File: src/rtl/t05_cb_walker.sv
// Codebook walker: depth-first, left-first traversal of a Huffman tree, one codeword per leaf.
// Node reads use req/vld; codewords leave through a valid/ready port and stall the walk.
module t05_cb_walker #(
  parameter int SYM_W   = 8,
  parameter int IDX_W   = 7,
  parameter int MAX_LEN = 128,
  parameter int LEN_W   = $clog2(MAX_LEN + 1)
) (
  input  logic               clk,
  input  logic               rst_n,
  input  logic               i_start,
  input  logic [IDX_W-1:0]   i_root_idx,
  output logic               o_node_req,
  output logic [IDX_W-1:0]   o_node_addr,
  input  logic               i_node_vld,
  input  logic [SYM_W:0]     i_node_left,
  input  logic [SYM_W:0]     i_node_right,
  output logic               o_cw_valid,
  input  logic               i_cw_ready,
  output logic [SYM_W-1:0]   o_cw_sym,
  output logic [MAX_LEN-1:0] o_cw_code,
  output logic [LEN_W-1:0]   o_cw_len,
  output logic [SYM_W:0]     o_cw_count,
  output logic               o_busy,
  output logic               o_done,
  output logic               o_err_overflow
);

  localparam int STK_AW = (MAX_LEN > 1) ? $clog2(MAX_LEN) : 1;
  localparam logic [LEN_W-1:0] LEN_MAX = LEN_W'(MAX_LEN);

  typedef enum logic [2:0] {
    S_IDLE,
    S_FETCH,
    S_DESCEND,
    S_EMIT,
    S_BACKTRACK,
    S_DONE,
    S_ERR
  } state_t;

  state_t             r_state;
  state_t             w_state_nxt;
  state_t             w_eval_nxt;

  logic [IDX_W-1:0]   r_cur;
  logic [SYM_W:0]     r_left;
  logic [SYM_W:0]     r_right;
  logic [MAX_LEN-1:0] r_path;
  logic [LEN_W-1:0]   r_len;
  logic [SYM_W-1:0]   r_cw_sym;
  logic [SYM_W:0]     r_cw_count;
  logic               r_err;
  logic [SYM_W:0]     r_stk [MAX_LEN];

  logic               w_at_max;
  logic               w_len_zero;
  logic               w_eval_en;
  logic [SYM_W:0]     w_child;
  logic [SYM_W:0]     w_stk_top;
  logic               w_is_leaf;
  logic               w_is_null;
  logic [STK_AW-1:0]  w_stk_wr_idx;
  logic [STK_AW-1:0]  w_stk_rd_idx;

  assign w_at_max     = (r_len == LEN_MAX);
  assign w_len_zero   = (r_len == '0);
  assign w_stk_wr_idx = STK_AW'(r_len);
  assign w_stk_rd_idx = STK_AW'(r_len - 1'b1);
  assign w_stk_top    = r_stk[w_stk_rd_idx];

  // A child is evaluated on descent (left) or when backtracking flips a left move to right.
  assign w_eval_en = ((r_state == S_DESCEND) && !w_at_max) ||
                     ((r_state == S_BACKTRACK) && !w_len_zero && !r_path[0]);
  assign w_child   = (r_state == S_DESCEND) ? r_left : w_stk_top;
  assign w_is_leaf = !w_child[SYM_W];
  assign w_is_null = w_child[SYM_W] && w_child[SYM_W-1];

  // State register
  always_ff @(posedge clk or negedge rst_n) begin
    if (!rst_n) begin
      r_state <= S_IDLE;
    end else begin
      r_state <= w_state_nxt;
    end
  end

  // Next-state logic
  always_comb begin
    w_eval_nxt = S_FETCH;
    if (w_is_null) begin
      w_eval_nxt = S_BACKTRACK;
    end else if (w_is_leaf) begin
      w_eval_nxt = S_EMIT;
    end
  end

  always_comb begin
    w_state_nxt = r_state;
    case (r_state)
      S_IDLE: begin
        if (i_start) begin
          w_state_nxt = S_FETCH;
        end
      end
      S_FETCH: begin
        if (i_node_vld) begin
          w_state_nxt = S_DESCEND;
        end
      end
      S_DESCEND: begin
        if (w_at_max) begin
          w_state_nxt = S_ERR;
        end else begin
          w_state_nxt = w_eval_nxt;
        end
      end
      S_EMIT: begin
        if (i_cw_ready) begin
          w_state_nxt = S_BACKTRACK;
        end
      end
      S_BACKTRACK: begin
        if (w_len_zero) begin
          w_state_nxt = S_DONE;
        end else if (!r_path[0]) begin
          w_state_nxt = w_eval_nxt;
        end
      end
      S_DONE:  w_state_nxt = S_IDLE;
      S_ERR:   w_state_nxt = S_IDLE;
      default: w_state_nxt = S_IDLE;
    endcase
  end

  // Output decode
  always_comb begin
    o_node_req = (r_state == S_FETCH);
    o_cw_valid = (r_state == S_EMIT);
    o_busy     = (r_state != S_IDLE);
    o_done     = (r_state == S_DONE);
  end

  assign o_node_addr    = r_cur;
  assign o_cw_sym       = r_cw_sym;
  assign o_cw_code      = r_path;
  assign o_cw_len       = r_len;
  assign o_cw_count     = r_cw_count;
  assign o_err_overflow = r_err;

  // Walk datapath; path bits at or above len are kept zero by construction
  always_ff @(posedge clk or negedge rst_n) begin
    if (!rst_n) begin
      r_cur      <= '0;
      r_left     <= '0;
      r_right    <= '0;
      r_path     <= '0;
      r_len      <= '0;
      r_cw_sym   <= '0;
      r_cw_count <= '0;
      r_err      <= 1'b0;
    end else begin
      case (r_state)
        S_IDLE: begin
          if (i_start) begin
            r_cur      <= i_root_idx;
            r_path     <= '0;
            r_len      <= '0;
            r_cw_count <= '0;
            r_err      <= 1'b0;
          end
        end
        S_FETCH: begin
          if (i_node_vld) begin
            r_left  <= i_node_left;
            r_right <= i_node_right;
          end
        end
        S_DESCEND: begin
          if (!w_at_max) begin
            r_path <= {r_path[MAX_LEN-2:0], 1'b0};
            r_len  <= r_len + 1'b1;
          end
        end
        S_EMIT: begin
          if (i_cw_ready) begin
            r_cw_count <= r_cw_count + 1'b1;
          end
        end
        S_BACKTRACK: begin
          if (!w_len_zero) begin
            if (!r_path[0]) begin
              r_path[0] <= 1'b1;
            end else begin
              r_path <= r_path >> 1;
              r_len  <= r_len - 1'b1;
            end
          end
        end
        S_ERR: r_err <= 1'b1;
        default: ;
      endcase

      if (w_eval_en) begin
        if (w_is_leaf) begin
          r_cw_sym <= w_child[SYM_W-1:0];
        end else if (!w_is_null) begin
          r_cur <= w_child[IDX_W-1:0];
        end
      end
    end
  end

  // Pending right children; contents are only read back after being written in this walk
  always_ff @(posedge clk) begin
    if ((r_state == S_DESCEND) && !w_at_max) begin
      r_stk[w_stk_wr_idx] <= r_right;
    end
  end

endmodule

File: config.mk
export PLATFORM = asap7
export DESIGN_NAME = t05_cb_walker
export DESIGN_NICKNAME = d
export VERILOG_FILES = /design/src/rtl/t05_cb_walker.sv
export SDC_FILE = /design/constraint.sdc
export NUM_CORES = 2
export LEC_CHECK = 0
export ABC_CLOCK_PERIOD_IN_PS = 400
export BUFFER_PORTS_ARGS = -buffer_cell BUFx2_ASAP7_75t_R
export CORE_UTILIZATION = 55
export CORNER = TC
export CTS_BUF_LIST = BUFx8_ASAP7_75t_R BUFx16f_ASAP7_75t_R
export CTS_CLUSTER_SIZE = 20
export DETAILED_ROUTE_END_ITERATION = 16
export GPL_TIMING_DRIVEN = 0
export PLACE_DENSITY = 0.87
export SETUP_SLACK_MARGIN = 15.0
export SLEW_MARGIN = 0
export SYNTH_ARGS = -nofsm -noshare
export SYNTH_HDL_FRONTEND = slang
export SYNTH_SLANG_ARGS = --single-unit
File: constraint.sdc
# times in ps, capacitances in fF
create_clock -name clk -period 400 [get_ports clk]
set_clock_uncertainty 5 [all_clocks]
set_input_delay 40 -clock clk [delete_from_list [all_inputs] [get_ports clk]]
set_output_delay 40 -clock clk [all_outputs]
set_load 0.5 [all_outputs]
# Yosys cells after proc, flatten, opt, wreduce, memory -nomap -nowiden

Memory sizes are Yosys's and may differ from the RTL's.
Cells that the tools add are included.

Memories: 1
Bits of input ports: 30
Memory bits (writable): 1,152
Output and inout bits: 165
Register bits: 182

Memory list:

| name  | depth | width | read ports | clocked after Yosys merged registers in | wr ports | line | text |
|---|---|---|---|---|---|---|---|
| r_stk | 128   | 9     | 1          | 0                                       | 1        | 54   | `logic [SYM_W:0] r_stk [MAX_LEN];` |

Reductions and logical operators: 21
Multiplexer cells: 33
Bitwise operators: 1
Add/subtract/negate cells: 3
Eq/ne operators: 14

Operators with widths:

| kind                                                 | count |
|---|---|
| two-way mux 128 bit                                  | 3 |
| one-hot mux 128 bit (3 select lines)                 | 1 |
| two-way mux 127 bit                                  | 1 |
| two-way mux 7 bit                                    | 5 |
| two-way mux 8 bit                                    | 4 |
| two-way mux 9 bit                                    | 3 |
| one-hot mux 8 bit (3 select lines)                   | 1 |
| two-way mux 3 bit                                    | 7 |
| one-hot mux 9 bit (2 select lines)                   | 1 |
| one-hot mux 3 bit (5 select lines)                   | 1 |
| adder 9 x 1 -> 9 bit (second input constant)         | 1 |
| equality test 3 bit (second input constant)          | 3 |
| adder 8 x 1 -> 8 bit (second input constant)         | 1 |
| equality test 8 bit (second input constant)          | 1 |
| logical NOT 8 bit                                    | 1 |
| != test 2 bit (second input constant)                | 4 |
| AND reduction 4 bit                                  | 2 |
| subtractor 8 x 1 -> 8 bit (second input constant)    | 1 |
| equality test 3 x 2 -> 1 bit (second input constant) | 2 |
| AND reduction 2 bit                                  | 3 |
| nonzero test 3 bit                                   | 2 |
| AND reduction 5 bit                                  | 1 |
| logical AND 1 bit                                    | 4 |
| two-way mux 1 bit                                    | 4 |
| 11 further kinds                                     | 15 |

# Longest topological paths before layout

An unclocked memory read counts as a cell.

Depth in word-level cells: 8
Depth in mapped cells: 13
Mapped depth without buffers: 9

# Worst setup path after synthesis

OpenSTA, ideal clock, no wires.

Path type: register to register
Start point: register r_len[1] (netlist: o_cw_len[1])
End point: register r_state[1]
Arrival: 392.4 ps
Clock period less this slack: 425.6 ps
Data required time: 366.8 ps
Stages on the path, launching flop included: 13
Setup slack: -25.6 ps
Cells stage by stage: DFFASRHQNx1 BUFx6f BUFx12f BUFx6f OA211x2 OR3x1 OA211x2 OR3x1 AOI221x1 AOI221x1 BUFx6f AO21x1 AOI22x1

Cells in the longest elaborated chain, start to end: 8

RTL lines:

| item                                                   | line   | text |
|---|---|---|
| from (decl)                                            | 50     | `logic [LEN_W-1:0] r_len;` |
| from (signal assigned)                                 | 182    | `r_len <= r_len + 1'b1;` |
| from (signal assigned)                                 | 196    | `r_len <= r_len - 1'b1;` |
| subtractor 8 x 1 -> 8 bit                              | -      |  |
| memory read (128 x 9 bit)                              | -      |  |
| two-way mux 9 bit                                      | 75     | `assign w_child = (r_state == S_DESCEND) ? r_left : w_stk_top;` |
| two-way mux 2 bit or logical AND 1 bit (tied branches) | 93, 77 |  |
| two-way mux 3 bit                                      | 91     | `if (w_is_null) begin` |
| two-way mux 3 bit                                      | 126    | `end else if (!r_path[0]) begin` |
| two-way mux 3 bit                                      | 124    | `if (w_len_zero) begin` |
| one-hot mux 3 bit (5 select lines)                     | 100    | `case (r_state)` |
| to (signal assigned)                                   | 84     | `r_state <= w_state_nxt;` |
| to (decl)                                              | 42     | `state_t r_state;` |

Several ways; a longest one is shown, not always the timed one. The select of a mux whose other input is x is not followed.
A chain may end at the register's enable or synchronous reset.

# Final worst setup path

Start point: register r_len[1] (netlist: o_cw_len[1])
End point: register r_cw_sym[6] (netlist: o_cw_sym[6])

Cells in the longest elaborated chain, start to end: 6

RTL lines:

| item                                                                              | line | text |
|---|---|---|
| parallel branches: the longest is 6 deep, another holds memory read (128 x 9 bit) | -    |  |
| to (signal assigned)                                                              | 206  | `r_cw_sym <= w_child[SYM_W-1:0];` |
| to (decl)                                                                         | 51   | `logic [SYM_W-1:0] r_cw_sym;` |

Parallel ways; which one is timed is not known.

==> impl_metrics.ini <==
[status]
result_of_the_run = finished, violations left
failed_checks = setup timing

[job]
max_cap_violations = 0

[cts]
clk_root_buffer_cell = BUFx8_ASAP7_75t_R
cts-htree-levels = 3
clk-insertion-delay-late_ps = 115
tritoncts.num_buffers = 77
clkTransAtPathRegs_ps = 19
clk_buf_depth = 3
sinks_on_the_clock_net = 1334
cts_tree = built

[route]
wl_per_cell_um = 3.80
sum_of_routed_wire_length_over_all_layers_um = 32700
antenna_left = 0
vias_per_cell = 9.30
firstDrtPassIters = 7
drtIter0Drc = 2507
via_count = 79800
detail_route.drc_violations = 0

[floorplanning]
floorplan.core_area_um2 = 1750
num_io_pins = 195
die_w_um = 43.9
effective_utilization_at_floorplan_pct = 55.1
design.die.area_um2 = 1930
die-height_um = 43.9
core.rowCount = 155

[timing]
setup_slack_ps = -112
report.final.slew_viol_count = 0
period_needed_ps = 512
rsz0062_at_grt = yes
final_min_period_over_clock_period_pct = 128
clock.fmax_mhz = 1950
tightestPinTransition_ps = 176
slew_headroom_pct = 44.9
timing.final.hold_violations = 0
hold_slack_ps = 3.41
setup_viol = 1121

[critical_path]
critPathSlowestCell = DFFASRHQNx1_ASAP7_75t_R
crit_arrival_ps = 613
critical_path.endpoint_type = flip-flop
cp_slowest_stage_delay_ps = 79
r2r-start = o_cw_len[1]$_DFFE_PN0P_
cp.required_ps = 501
crit_type = flip-flop to flip-flop
startpoint_type = flip-flop
cells_along_the_critical_path = BUFx6f > BUFx6f > BUFx12f > BUFx12f > BUFx6f > OA211x2 > OR3x1 > AND3x1 > OA33x2 > AND3x1 > NOR2x1 > AOI221x1 > OA21x2
most_used_cell_cp = BUFx6f_ASAP7_75t_R
crit_fanout = 11
worstSetupStartpoint = o_cw_len[1]$_DFFE_PN0P_
cp_num_buf_inv = 5
critPathTopFamily = compound AO/OA/AOI/OAI gates

[cells_and_area]
multi_input_area_um2 = 484
fillCellCount = 7551
p_r_area_growth_vs_syn_pct = 11.8
num-nets-final = 8203
postLayoutCoreUtil_pct = 61.7
layout-drive-gt1-share_pct = 35.5
antenna_cells_inserted = 0
top_library_cells_by_usage_in_the_layout_fill_and_taps_aside = DFFHQNx1_ASAP7_75t_R, NAND2x1_ASAP7_75t_R, INVx1_ASAP7_75t_R
area.sequential_um2 = 405
finish.cell_count_without_fillers = 8589
final_common_cell = DFFHQNx1_ASAP7_75t_R

[yosys]
mappedNetlistArea_um2 = 967
postSynthAreaPerCell_um2 = 0.130
netlist_cell_types = 43
synth-seq-cells = 1334
synth_sequential_area_ratio_pct = 41.9
postSynthCellCount = 7438
yosysWarnings = 1

[power_and_ir_drop]
ir_worst_vdd_mv = 11.7
power.static_leakage_nw = 1080
power_mw = 19.3
switching_share_pct = 44.7
p_switching_mw = 8.64
power.combinational.fraction_pct = 58.0
power.density_cell_area_nw_per_um2 = 17900
pwr-share-clk_pct = 14.2
p_int_mw = 10.7
seq_power_share_pct = 27.8

[placed_design]
place.port_buffers = 194
dpl_worst_slack_ps = -145
placedCellCount = 8204
dp_hpwl_um = 23300
routabilityCongestion = 0.735

[min_path]
worst_hold_startpoint = i_node_left[8]
hp-class = input port to flip-flop

[global_routing]
grt_pass1_wl_um = 44600
groute.usage.overall_pct = 19.3
grt-ovfl-total = 0
vias_in_the_first_global_route = 67200
grt_max_degree = 65
[state kept, by name (all words and copies together), names as in the netlist, 7 cells and up]
| signal | flops |
|---|---|
| r_stk | 1152 |
| o_cw_sym | 8 |
| o_node_addr | 7 |
| r_right | 9 |
| o_cw_code | 128 |
| o_cw_count | 9 |
| o_cw_len | 8 |
| r_left | 9 |
[synthesized netlist by cell type, drive strengths merged]
cell	count	share of area (%)
DFFHQN	1152	35
NAND2	1118	10
AOI21	753	9.1
INV	737	3.3
BUF	662	5.2
OA21	570	6.0
OA211	556	6.7
AND2	416	3.8
AND3	415	3.8
OR3	386	3.5
DFFASRHQN	182	7.1
AOI221	134	2.8
AO21	120	1.1
NOR2	102	0.94
OR2	30	0.27
OAI21	17	0.21
AND4	15	0.16
AO221	13	0.20
OA33	13	0.20
AO32	9	0.11
XNOR2	8	0.13
AO31	7	0.17
NAND3	6	0.11
OR5	4	0.048
OAI22	3	0.045
OR4	3	0.032
AO22	2	0.027
AND5	1	0.012
AOI211	1	0.018
AOI22	1	0.015
OA22	1	0.015
TIEHI	1	0.0045
[final cells by class]
type	count	share of cell area, %
well taps	388	1.05
flip-flops and latches	1334	37.4
tie cells	182	0.736
repair buffers	477	4.05
clock inverters	24	0.115
multi-input cells	4706	44.7
plain buffers	658	6.59
inverters	737	2.99
clock buffers	83	2.31
[stage by stage]
stage               instance area, um2  setup TNS, ps
floorplan                          981           -162
global placement                  1010         -63163
detailed placement                1010         -65612
CTS                               1070         -13499
global route                      1080         -21679
finish                            1080         -26761
[path summary, 6_finish.rpt]
| path | endpoint | slack [ps] | cells after the start |
|---|---|---|---|
| max in group asynchronous | r_right[7]$_DFFE_PN0P_ | 199 | 8 |
| min in group asynchronous | r_right[1]$_DFFE_PN0P_ | 14 | 6 |
| worst min register to register | r_stk[73][2]$_DFFE_PP_ | 47 | 1 |
| worst min-delay path | r_left[8]$_DFFE_PN0P_ | 3 | 5 |
| worst max register to register | o_cw_sym[6]$_DFFE_PN0P_ | -112 | 13 |
| worst max-delay path | o_cw_sym[6]$_DFFE_PN0P_ | -112 | 13 |
[routing by layer]
metal,GRT usage [%],vias to the layer above,wire [um]
M1,-,26200,-
M2,38.9,41900,8410
M3,36.9,9682,14700
M4,11.4,1761,6970
M5,7.79,238,2300
M6,0.282,16,261
M7,0.111,-,40
[kinds of logic after synthesis]
family,Yosys count,share of synthesized area [%]
compound gates,2200,26.7
flops,1334,41.9
buf+inv,1399,8.58
other cells,1,0.00452
simple gates,2496,22.7
xor+xnor,8,0.134
[power by group through the flow]
stage               registers, mW  logic (mW)  clock network (mW)
finish                       5.37        11.2                2.74
global route                 5.40        11.2                2.79
CTS                          5.38        10.7                2.68
floorplan                    5.44        7.20                   0
detailed placement           5.50        9.80                   0
global placement             5.49        9.70                   0
[worst min-delay path, stage by stage]
cell	delay (ps)
BUFx2_ASAP7_75t_R	15
BUFx2_ASAP7_75t_R	20
BUFx2_ASAP7_75t_R	21
AO21x1_ASAP7_75t_R	22
BUFx2_ASAP7_75t_R	19
[what timing repair did]
item,4_1_cts,5_1_grt
setup buffers,115,30
pin swaps,50,6
hold endpoints to repair,125,1
hold buffers,97,1
endpoints found under the setup margin,1280,1248
cloned,27,12
resized for setup,600,86
(Power assumes the default switching activity.)
